`config.mk`:
```
export PLATFORM = ihp-sg13g2
export DESIGN_NAME = instruction_fetch
export DESIGN_NICKNAME = d
export VERILOG_FILES = /design/src/rtl/fetch_pkg.sv /design/src/rtl/instruction_fetch.sv
export SDC_FILE = /design/constraint.sdc
export NUM_CORES = 1
export LEC_CHECK = 0
export BUFFER_PORTS_ARGS = -buffer_cell sg13g2_buf_2
export CAP_MARGIN = 15
export CELL_PAD_IN_SITES_DETAIL_PLACEMENT = 1
export CELL_PAD_IN_SITES_GLOBAL_PLACEMENT = 2
export CORE_UTILIZATION = 38
export CTS_CLUSTER_SIZE = 6
export DETAILED_ROUTE_END_ITERATION = 16
export PLACE_DENSITY = 0.82
export SLEW_MARGIN = 20
export SYNTH_ARGS = -nofsm -noshare
export SYNTH_HDL_FRONTEND = slang
export SYNTH_SLANG_ARGS = --single-unit
```
`constraint.sdc`:
```
create_clock -name clock -period 3.37 [get_ports clock]
set_input_delay 0.674 -clock clock [delete_from_list [all_inputs] [get_ports clock]]
set_output_delay 0.674 -clock clock [all_outputs]
set_load 0.05 [all_outputs]
```
`src/rtl/fetch_pkg.sv`:
```
// Shared types and constants for the instruction fetch stage.
package fetch_pkg;
  typedef enum logic [2:0] {IDLE, REQ, WAIT, HOLD, ERR} fetch_state_t;
  localparam logic [1:0] FETCH_ALIGN_MASK = 2'b11;
endpackage

```
`src/rtl/instruction_fetch.sv`:
```
// Fetch stage: one outstanding instruction-memory read, a single-entry buffer
// toward decode, and pc_en pulses back to the program counter.
module instruction_fetch
  import fetch_pkg::*;
#(
  parameter int XLEN = 32
) (
  input  logic            clock,
  input  logic            reset,
  input  logic [XLEN-1:0] pc,
  output logic            pc_en,
  input  logic            flush,
  output logic            imem_req_valid,
  output logic [XLEN-1:0] imem_req_addr,
  input  logic            imem_req_ready,
  input  logic            imem_rsp_valid,
  input  logic [XLEN-1:0] imem_rsp_data,
  output logic            instr_valid,
  output logic [XLEN-1:0] instr,
  output logic [XLEN-1:0] instr_pc,
  input  logic            instr_ready,
  output logic            misaligned,
  output logic [31:0]     fetch_count
);

  fetch_state_t    state, next_state;
  logic            drop, drop_next;
  logic [XLEN-1:0] req_pc;
  logic            latch_req, load_instr, count_inc;
  logic            aligned;

  always_ff @(posedge clock or negedge reset) begin
    if (!reset) begin
      state       <= IDLE;
      drop        <= 1'b0;
      req_pc      <= '0;
      instr       <= '0;
      instr_pc    <= '0;
      fetch_count <= '0;
    end else begin
      state <= next_state;
      drop  <= drop_next;
      if (latch_req)  req_pc <= pc;
      if (load_instr) begin
        instr    <= imem_rsp_data;
        instr_pc <= req_pc;
      end
      if (count_inc)  fetch_count <= fetch_count + 32'd1;
    end
  end

  always_comb begin
    next_state     = state;
    drop_next      = drop;
    latch_req      = 1'b0;
    load_instr     = 1'b0;
    count_inc      = 1'b0;
    pc_en          = 1'b0;
    imem_req_valid = 1'b0;
    imem_req_addr  = '0;
    instr_valid    = 1'b0;
    misaligned     = 1'b0;
    aligned        = (pc[1:0] & FETCH_ALIGN_MASK) == 2'b00;

    case (state)
      IDLE: next_state = REQ;
      REQ: begin
        pc_en = flush;
        if (aligned) begin
          imem_req_valid = 1'b1;
          imem_req_addr  = pc;
          if (imem_req_ready) begin
            // A request accepted under flush is still owed a response; mark it for discard.
            latch_req  = 1'b1;
            drop_next  = flush;
            next_state = WAIT;
          end
        end else if (!flush) begin
          next_state = ERR;
        end
      end
      WAIT: begin
        if (flush) begin
          pc_en = 1'b1;
          if (imem_rsp_valid) begin
            drop_next  = 1'b0;
            next_state = REQ;
          end else begin
            drop_next = 1'b1;
          end
        end else if (imem_rsp_valid) begin
          if (drop) begin
            drop_next  = 1'b0;
            next_state = REQ;
          end else begin
            load_instr = 1'b1;
            next_state = HOLD;
          end
        end
      end
      HOLD: begin
        instr_valid = 1'b1;
        if (flush) begin
          pc_en      = 1'b1;
          next_state = REQ;
        end else if (instr_ready) begin
          pc_en      = 1'b1;
          count_inc  = 1'b1;
          next_state = REQ;
        end
      end
      ERR: begin
        misaligned = 1'b1;
        if (flush) begin
          pc_en      = 1'b1;
          next_state = REQ;
        end
      end
      default: next_state = IDLE;
    endcase
  end

endmodule

```
Word-level counts from Yosys, hierarchy flattened
Cells that the tools add are included.

Register bits after elaboration: 132. Input port bits: 70. Output and inout bits: 132. Logic and storage cells: 61.

Add/sub/neg operators: 1. Equality and inequality tests: 12. Multiplexer cells: 36. Reduce and logical (&&, ||, !) cells: 6.

Operators with widths (number): 32-bit 2-to-1 mux (2); 32-bit by 1-bit adder with 32-bit output, second input constant (1); 3-bit 2-to-1 mux (9); 1-bit 2-to-1 mux (21); 3-bit case mux with 5 select lines (1); 3-bit inequality test, second input constant (4); 2-bit inequality test, second input constant (4); 3-bit by 2-bit equality test with 1-bit output, second input constant (2); 5-bit AND reduction (1); 4-bit AND reduction (1); 3-bit by 1-bit equality test with 1-bit output, second input constant (1); 3-bit equality test, second input constant (1); 3-bit logical NOT (1); 1-bit case mux with 3 select lines (1); 2-bit logical NOT (1); 2-bit 2-to-1 mux (1); 1-bit case mux with 2 select lines (1); 2-bit nonzero test (1); 2-bit OR reduction (1).

Longest topological paths before layout
Gate-level depths: netlist of the first run.

Word-level depth: 4. Depth in mapped cells: 7. Depth with buffers taken out: 4.

Worst setup path after synthesis of the first run
No wires, ideal clock.

Kind: input -> output. Start: input pc[1]. End: output imem_req_addr[22]. Data arrival time: 1.447 ns. Data required time: 2.696 ns. Path slack: 1.249 ns. Stages: 3. Cells stage by stage: nor4_2 -> buf_1 -> and2_1.

Longest elaborated chain between the ends: 3.

Ends and longest elaborated chain: start, declared (line instruction_fetch.sv:10) `input logic [XLEN-1:0] pc,`; 2-bit logical NOT (line instruction_fetch.sv:63) `aligned = (pc[1:0] & FETCH_ALIGN_MASK) == 2'b00;`; 32-bit 2-to-1 mux (line instruction_fetch.sv:69) `if (aligned) begin`; 32-bit 2-to-1 mux (line instruction_fetch.sv:65) `case (state)`; end, declared (line instruction_fetch.sv:14) `output logic [XLEN-1:0] imem_req_addr,`.

No other way between the ends.

Worst setup path after layout of the first run
Start: input pc[1]. End: output imem_req_addr[24].

Same word-level chain as after synthesis.

==> results of run 1 <==
-- cells by family after synthesis --
| kind of cell | after synthesis |
|---|---|
| simple gates | 115 |
| flops | 132 |
| compound gates | 12 |
| xor+xnor | 32 |
| mux | 94 |
| buf+inv | 29 |
| other cells | 1 |
-- report_power, final --
part	switching [W]	internal, W	total [W]
combinational	0.000905	0.000522	0.00143
clock	0.000566	0.00141	0.00197
sequential	0.000175	0.00282	0.00300
total	0.00165	0.00475	0.00640
-- state kept, by name, indices dropped and copies added (netlist names) --
name	flops
instr_pc	32
instr	32
state	3
fetch_count	32
drop	1
req_pc	32
-- through the flow --
| stage | cells | utilization [%] | total power, W |
|---|---|---|---|
| after global placement | 636 | 45.44 | 0.004422 |
| after floorplan | 416 | - | 0.003990 |
| after detailed placement | 636 | 45.44 | 0.004456 |
| after CTS | 689 | 51.18 | 0.006456 |
| after global routing | 689 | 51.18 | 0.006638 |
| final | 689 | 51.18 | 0.006397 |
-- worst max-delay path, delay by kind of cell --
kind / cells / cell delay (ps)
AND/OR/NAND/NOR: 2 / 360
buffers and inverters: 4 / 690
-- per-layer routing --
layer / wire length, µm / share of wire (%) / global-route usage [%] / vias to the layer above
Metal1: - / - / - / 2100
Metal2: 11760 / 54 / 18.30 / 1850
Metal3: 9902 / 45 / 12.02 / 26
Metal4: 138 / 0.63 / 0 / 0
Metal5: 0 / 0 / 0 / -
-- layout make-up --
| cell class | instances | share of cell area, % |
|---|---|---|
| Sequential cell | 132 | 47.49 |
| Multi-Input combinational cell | 253 | 25.31 |
| Timing Repair Buffer | 246 | 15.76 |
| Clock buffer | 49 | 11.05 |
| Clock inverter | 4 | 0.1599 |
| Inverter | 3 | 0.1199 |
| Tie cell | 2 | 0.1066 |
-- Yosys cell counts (all sizes together) --
cell,instances
a221oi,1
buf,26
a21o,2
tielo,1
inv,3
nand2b,4
o21ai,2
nor4,4
nor2,10
and4,2
or4,1
nor2b,3
and3,7
dfrbpq,132
nor3,2
a21oi,4
nand3,15
nand4,16
mux2,94
nand3b,1
a22oi,3
xor2,4
nand2,9
and2,41
xnor2,28
-- path summary, 6_finish.rpt --
check	startpoint	end	slack [ps]	cells after the start
setup / recovery	pc[1]	imem_req_addr[24]	980	6
hold / removal	req_pc[1]	req_pc[1]	270	1
min in group asynchronous	reset	fetch_count[22]	580	1
max in group asynchronous	reset	instr[27]	2020	4
setup reg to reg	state[2]	instr[20]	1500	7
hold reg to reg	req_pc[1]	req_pc[1]	270	1
==> results.yml, run 1 <==
route:
  via_count: 3976
  drtAntennaViolNets: 0
  drc: 0
  vias_per_cell: 5.771
  drtIter0Drc: 108
  first_pass_iters: 4
  wl_per_cell_um: 31.63
  routed_wl_um: 21800
cells_and_area:
  seqCellArea_um2: 6467
  synthToLayoutAreaGrowth_pct: 32.67
  finalNetCount: 757
  final_cell_mix: "buf_2, dfrbpq_1, mux2_1"
  multi_input_area_um2: 3446
  final_common_cell: "buf_2"
  diodes: 0
  drive_gt1_share_pct: 37.01
  fillers: 1660
  final_cell_area_um2: 13620
worst_setup_path:
  crit_path_start_kind: "primary input"
  crit_fanout: 8
  arrival_ps: 1720
  crit_path_cell_trace: "buf_2 -> nor4_2 -> buf_1 -> buf_1 -> and2_1 -> buf_2"
  critical_path.slowest_cell: "buf_1"
  crit_path_end_kind: "output port"
  cp.required_ps: 2700
  worstSetupPathType: "in2out"
  max_stage_delay_ps: 270
timing:
  setup_slack_ps: 975.3
  max_freq_ghz: 0.4176
  max_slew.worst_pin.slew_ps: 547.3
  grt_setup_unrepaired: "no"
  finalSetupTns_ps: 0
  finClkSkew_ps: 3.520
  drv_fanout: 1
  period_share_pct: 71.06
  hold_violations: 0
  setup_viol: 0
  slew_headroom_pct: 78.17
  hold_ws_ps: 274.0
  slew_viol_final: 0
  fin_crit_ps: 2395
die:
  die_h_um: 199.3
  initial_utilization_pct: 38.57
  die_area_um2: 39730
  die_width_um: 199.3
  ios: 202
  taps: 0
  rows: 43
  core_area_um2: 26600
cts:
  htree_levels: 5
  worstSkewPairLatency_ps: 360
  post-cts-setup-buffers: 0
  hold_buffers: 0
  path_clk_slew_ps: 20
  cts_buffers: 49
  cts_sinks: 132
  cts_tree: "built"
  clock_path_buffers: 3
  cts_resized: 0
  clockRootBuffer: "buf_8"
global_routing:
  grt_max_degree: 17
  antenna_found_initial: 0
  grt_pass1_wl_um: 33830
  grt_pass1_vias: 4644
  grt_overflow_total: 0
  grt_use_total_pct: 7.426
synthesis:
  synth-seq-area-share_pct: 63.01
  muxShareOfSynthArea_pct: 16.62
  syn_area_per_cell_um2: 24.73
  synth_xor_area_share_pct: 4.526
  synth.top_cell.area_share_pct: 63.01
  yosys.area_share.simple_pct: 11.19
  synth_cells: 415
  synth_warnings: 1
  synth_compound_area_share_pct: 1.237
  yosys.area.top_type: "dfrbpq_1"
  synth_seq_cells: 132
  synth_area_leaders: "dfrbpq_1, mux2_1, xnor2_1, and2_1, buf_4"
  ys_types: 30
  synth_comb_area_leader: "multiplexers"
  synth_area_um2: 10260
placement:
  dp_hpwl_um: 17110
  io_buffers: 199
  place_area_um2: 12090
  gp_congestion: 0.5399
  place_ws_ps: 917.7
power_and_ir_drop:
  ir_drop_mv: 4.362
  power.leakage_nw: 858.2
  p_per_area_nw_per_um2: 469.8
outcome:
  violations: "max-fanout violations"
  outcome: "complete, but fails checks"
flow_run:
  max_cap_viol_count: 0
min_path:
  min_path_type: "reg2reg"
Power figures use the tool's default switching activity.
==> run 2, diff against run 1 <==
--- a/config.mk
+++ b/config.mk
@@ -9,10 +9,10 @@
 export CAP_MARGIN = 15
 export CELL_PAD_IN_SITES_DETAIL_PLACEMENT = 1
 export CELL_PAD_IN_SITES_GLOBAL_PLACEMENT = 2
-export CORE_UTILIZATION = 38
+export CORE_UTILIZATION = 32
 export CTS_CLUSTER_SIZE = 6
 export DETAILED_ROUTE_END_ITERATION = 16
-export PLACE_DENSITY = 0.82
+export PLACE_DENSITY = 0.73
 export SLEW_MARGIN = 20
 export SYNTH_ARGS = -nofsm -noshare
 export SYNTH_HDL_FRONTEND = slang
==> constraint.sdc (replaced) <==
create_clock -name clock -period 2.1 [get_ports clock]
set_input_delay 0.42 -clock clock [delete_from_list [all_inputs] [get_ports clock]]
set_output_delay 0.42 -clock clock [all_outputs]
set_load 0.05 [all_outputs]
==> run 2 against run 1 <==
  * The flow still finishes with violations (max-fanout violations)
  * Core utilization decreased by 8.1 points
  * Cell count grew 0.73%
  * Worst setup slack got worse by 770 ps
  * Power up 61%
  * Via count increased by 0.38%
==> results.yml, run 2 (synthesis gave the netlist of run 1 again) <==
global_routing:
  grt_max_degree: 17
  grt_overflow_total: 0
  grt_use_total_pct: 6.652
  antenna_found_initial: 0
  grt_pass1_vias: 4615
  grt_pass1_wl_um: 34580
cells_and_area:
  fillers: 2044
  final_common_cell: "buf_2"
  final_cell_mix: "buf_2, dfrbpq_1, mux2_1"
  diodes: 0
  drive_gt1_share_pct: 37.32
  finalNetCount: 762
  finish.utilization_pct: 43.06
  synthToLayoutAreaGrowth_pct: 33.10
placement:
  dp_hpwl_um: 17910
  io_buffers: 199
  gp_congestion: 0.5373
  place_ws_ps: 360.1
worst_setup_path:
  cp.required_ps: 1680
  r2r_slack_ps: 650
  crit_fanout: 8
  crit_path_cell_trace: "nand2b_2 -> nor4_2 -> buf_1 -> buf_1 -> and2_1 -> buf_2"
  crit_top_cell: "buf_1"
  crit_path_end_kind: "output port"
  crit_family: "buffers and inverters"
  worstSetupPathType: "reg2out"
  crit_path_start_kind: "flop"
  max_stage_delay_ps: 220
  crit_buf_inv: 3
  r2r_start: "fetch_count[0]"
  arrival_ps: 1480
  reg2regPathDepth: 5
  critical_path.slowest_cell: "dfrbpq_1"
  r2r-end: "fetch_count[31]"
cts:
  cts_tree: "built"
  worstSkewPairLatency_ps: 370
  clock_path_buffers: 3
  htree_levels: 5
  cts_resized: 0
  clockRootBuffer: "buf_8"
  cts_buffers: 49
  hold_buffers: 0
  cts_sinks: 132
  post-cts-setup-buffers: 0
  path_clk_slew_ps: 20
die:
  ios: 202
  die_area_um2: 45830
  rows: 47
  taps: 0
  die_width_um: 214.1
  initial_utilization_pct: 32.35
  core_area_um2: 31720
  die_h_um: 214.1
timing:
  drv_fanout: 1
  finClkSkew_ps: 8.049
  hold_violations: 0
  fin_crit_ps: 1899
  max_slew.worst_pin.slew_ps: 414.3
  setup_slack_ps: 201.3
  grt_setup_unrepaired: "no"
  slew_headroom_pct: 83.48
  max_freq_ghz: 0.5267
  period_share_pct: 90.41
  setup_viol: 0
  slew_viol_final: 0
  hold_ws_ps: 240.0
  finalSetupTns_ps: 0
power_and_ir_drop:
  combinationalPowerShare_pct: 22.4
  pwr-share-clk_pct: 30.8
  swShare_pct: 25.80
  ir_drop_mv: 6.254
  power.leakage_nw: 1184
  power_switching_w: 0.002652
  internal_power_w: 0.007626
  p_per_area_nw_per_um2: 752.6
  seqPwrFrac_pct: 46.8
min_path:
  min_delay_path_depth: 2
  hold_end: "drop"
  min_path_type: "in2reg"
  worstHoldStart: "imem_rsp_valid"
route:
  drtIter0Drc: 155
  first_pass_iters: 4
  routed_wl_um: 22700
  drtAntennaViolNets: 0
  drc: 0
  wl_per_cell_um: 32.71
  vias_per_cell: 5.751
  via_count: 3991
flow_run:
  max_cap_viol_count: 0
outcome:
  outcome: "complete, but fails checks"
  violations: "max-fanout violations"
run 2: power by group through the flow:
stage | Sequential [W] | Combinational [W] | Clock [W]
2_1_floorplan | 0.00555 | 0.000851 | 0
3_3_place_gp | 0.00481 | 0.00230 | 0
3_5_place_dp | 0.00484 | 0.00232 | 0
4_1_cts | 0.00482 | 0.00234 | 0.00322
5_1_grt | 0.00487 | 0.00244 | 0.00334
6_report | 0.00481 | 0.00230 | 0.00317
run 2: worst max path at each step:
stage / endpoint / startpoint / cells past startpoint
6_report: imem_req_addr[12] / state[0] / 6
5_1_grt: imem_req_addr[6] / state[0] / 6
4_1_cts: imem_req_addr[12] / state[0] / 6
3_5_place_dp: imem_req_addr[12] / pc[1] / 6
3_3_place_gp: imem_req_addr[8] / pc[1] / 6
2_1_floorplan: imem_req_addr[22] / pc[1] / 3
run 2: layer usage:
layer | track usage, % | routed length, µm | up-vias
Metal1 | - | - | 2103
Metal5 | 0 | 0 | -
Metal4 | 0 | 123 | 0
Metal2 | 15.81 | 11820 | 1872
Metal3 | 11.22 | 10760 | 16
run 2: area by class of cell:
| cell class | instances | area [µm²] | share of cell area [%] |
|---|---|---|---|
| clock inverters | 4 | 21.77 | 0.1594 |
| inverters | 3 | 16.33 | 0.1196 |
| repair buffers | 251 | 2190 | 16.03 |
| flip-flops and latches | 132 | 6467 | 47.34 |
| clock buffers | 49 | 1504 | 11.01 |
| multi-input cells | 253 | 3446 | 25.23 |
| tie cells | 2 | 14.52 | 0.1063 |
run 2: through the flow:
stage | total power [W] | area (µm²) | cells
after floorplan | 0.006403 | 10270 | 416
after global placement | 0.007116 | 12130 | 641
after detailed placement | 0.007160 | 12130 | 641
after CTS | 0.01038 | 13660 | 694
after global routing | 0.01066 | 13660 | 694
final | 0.01028 | 13660 | 694
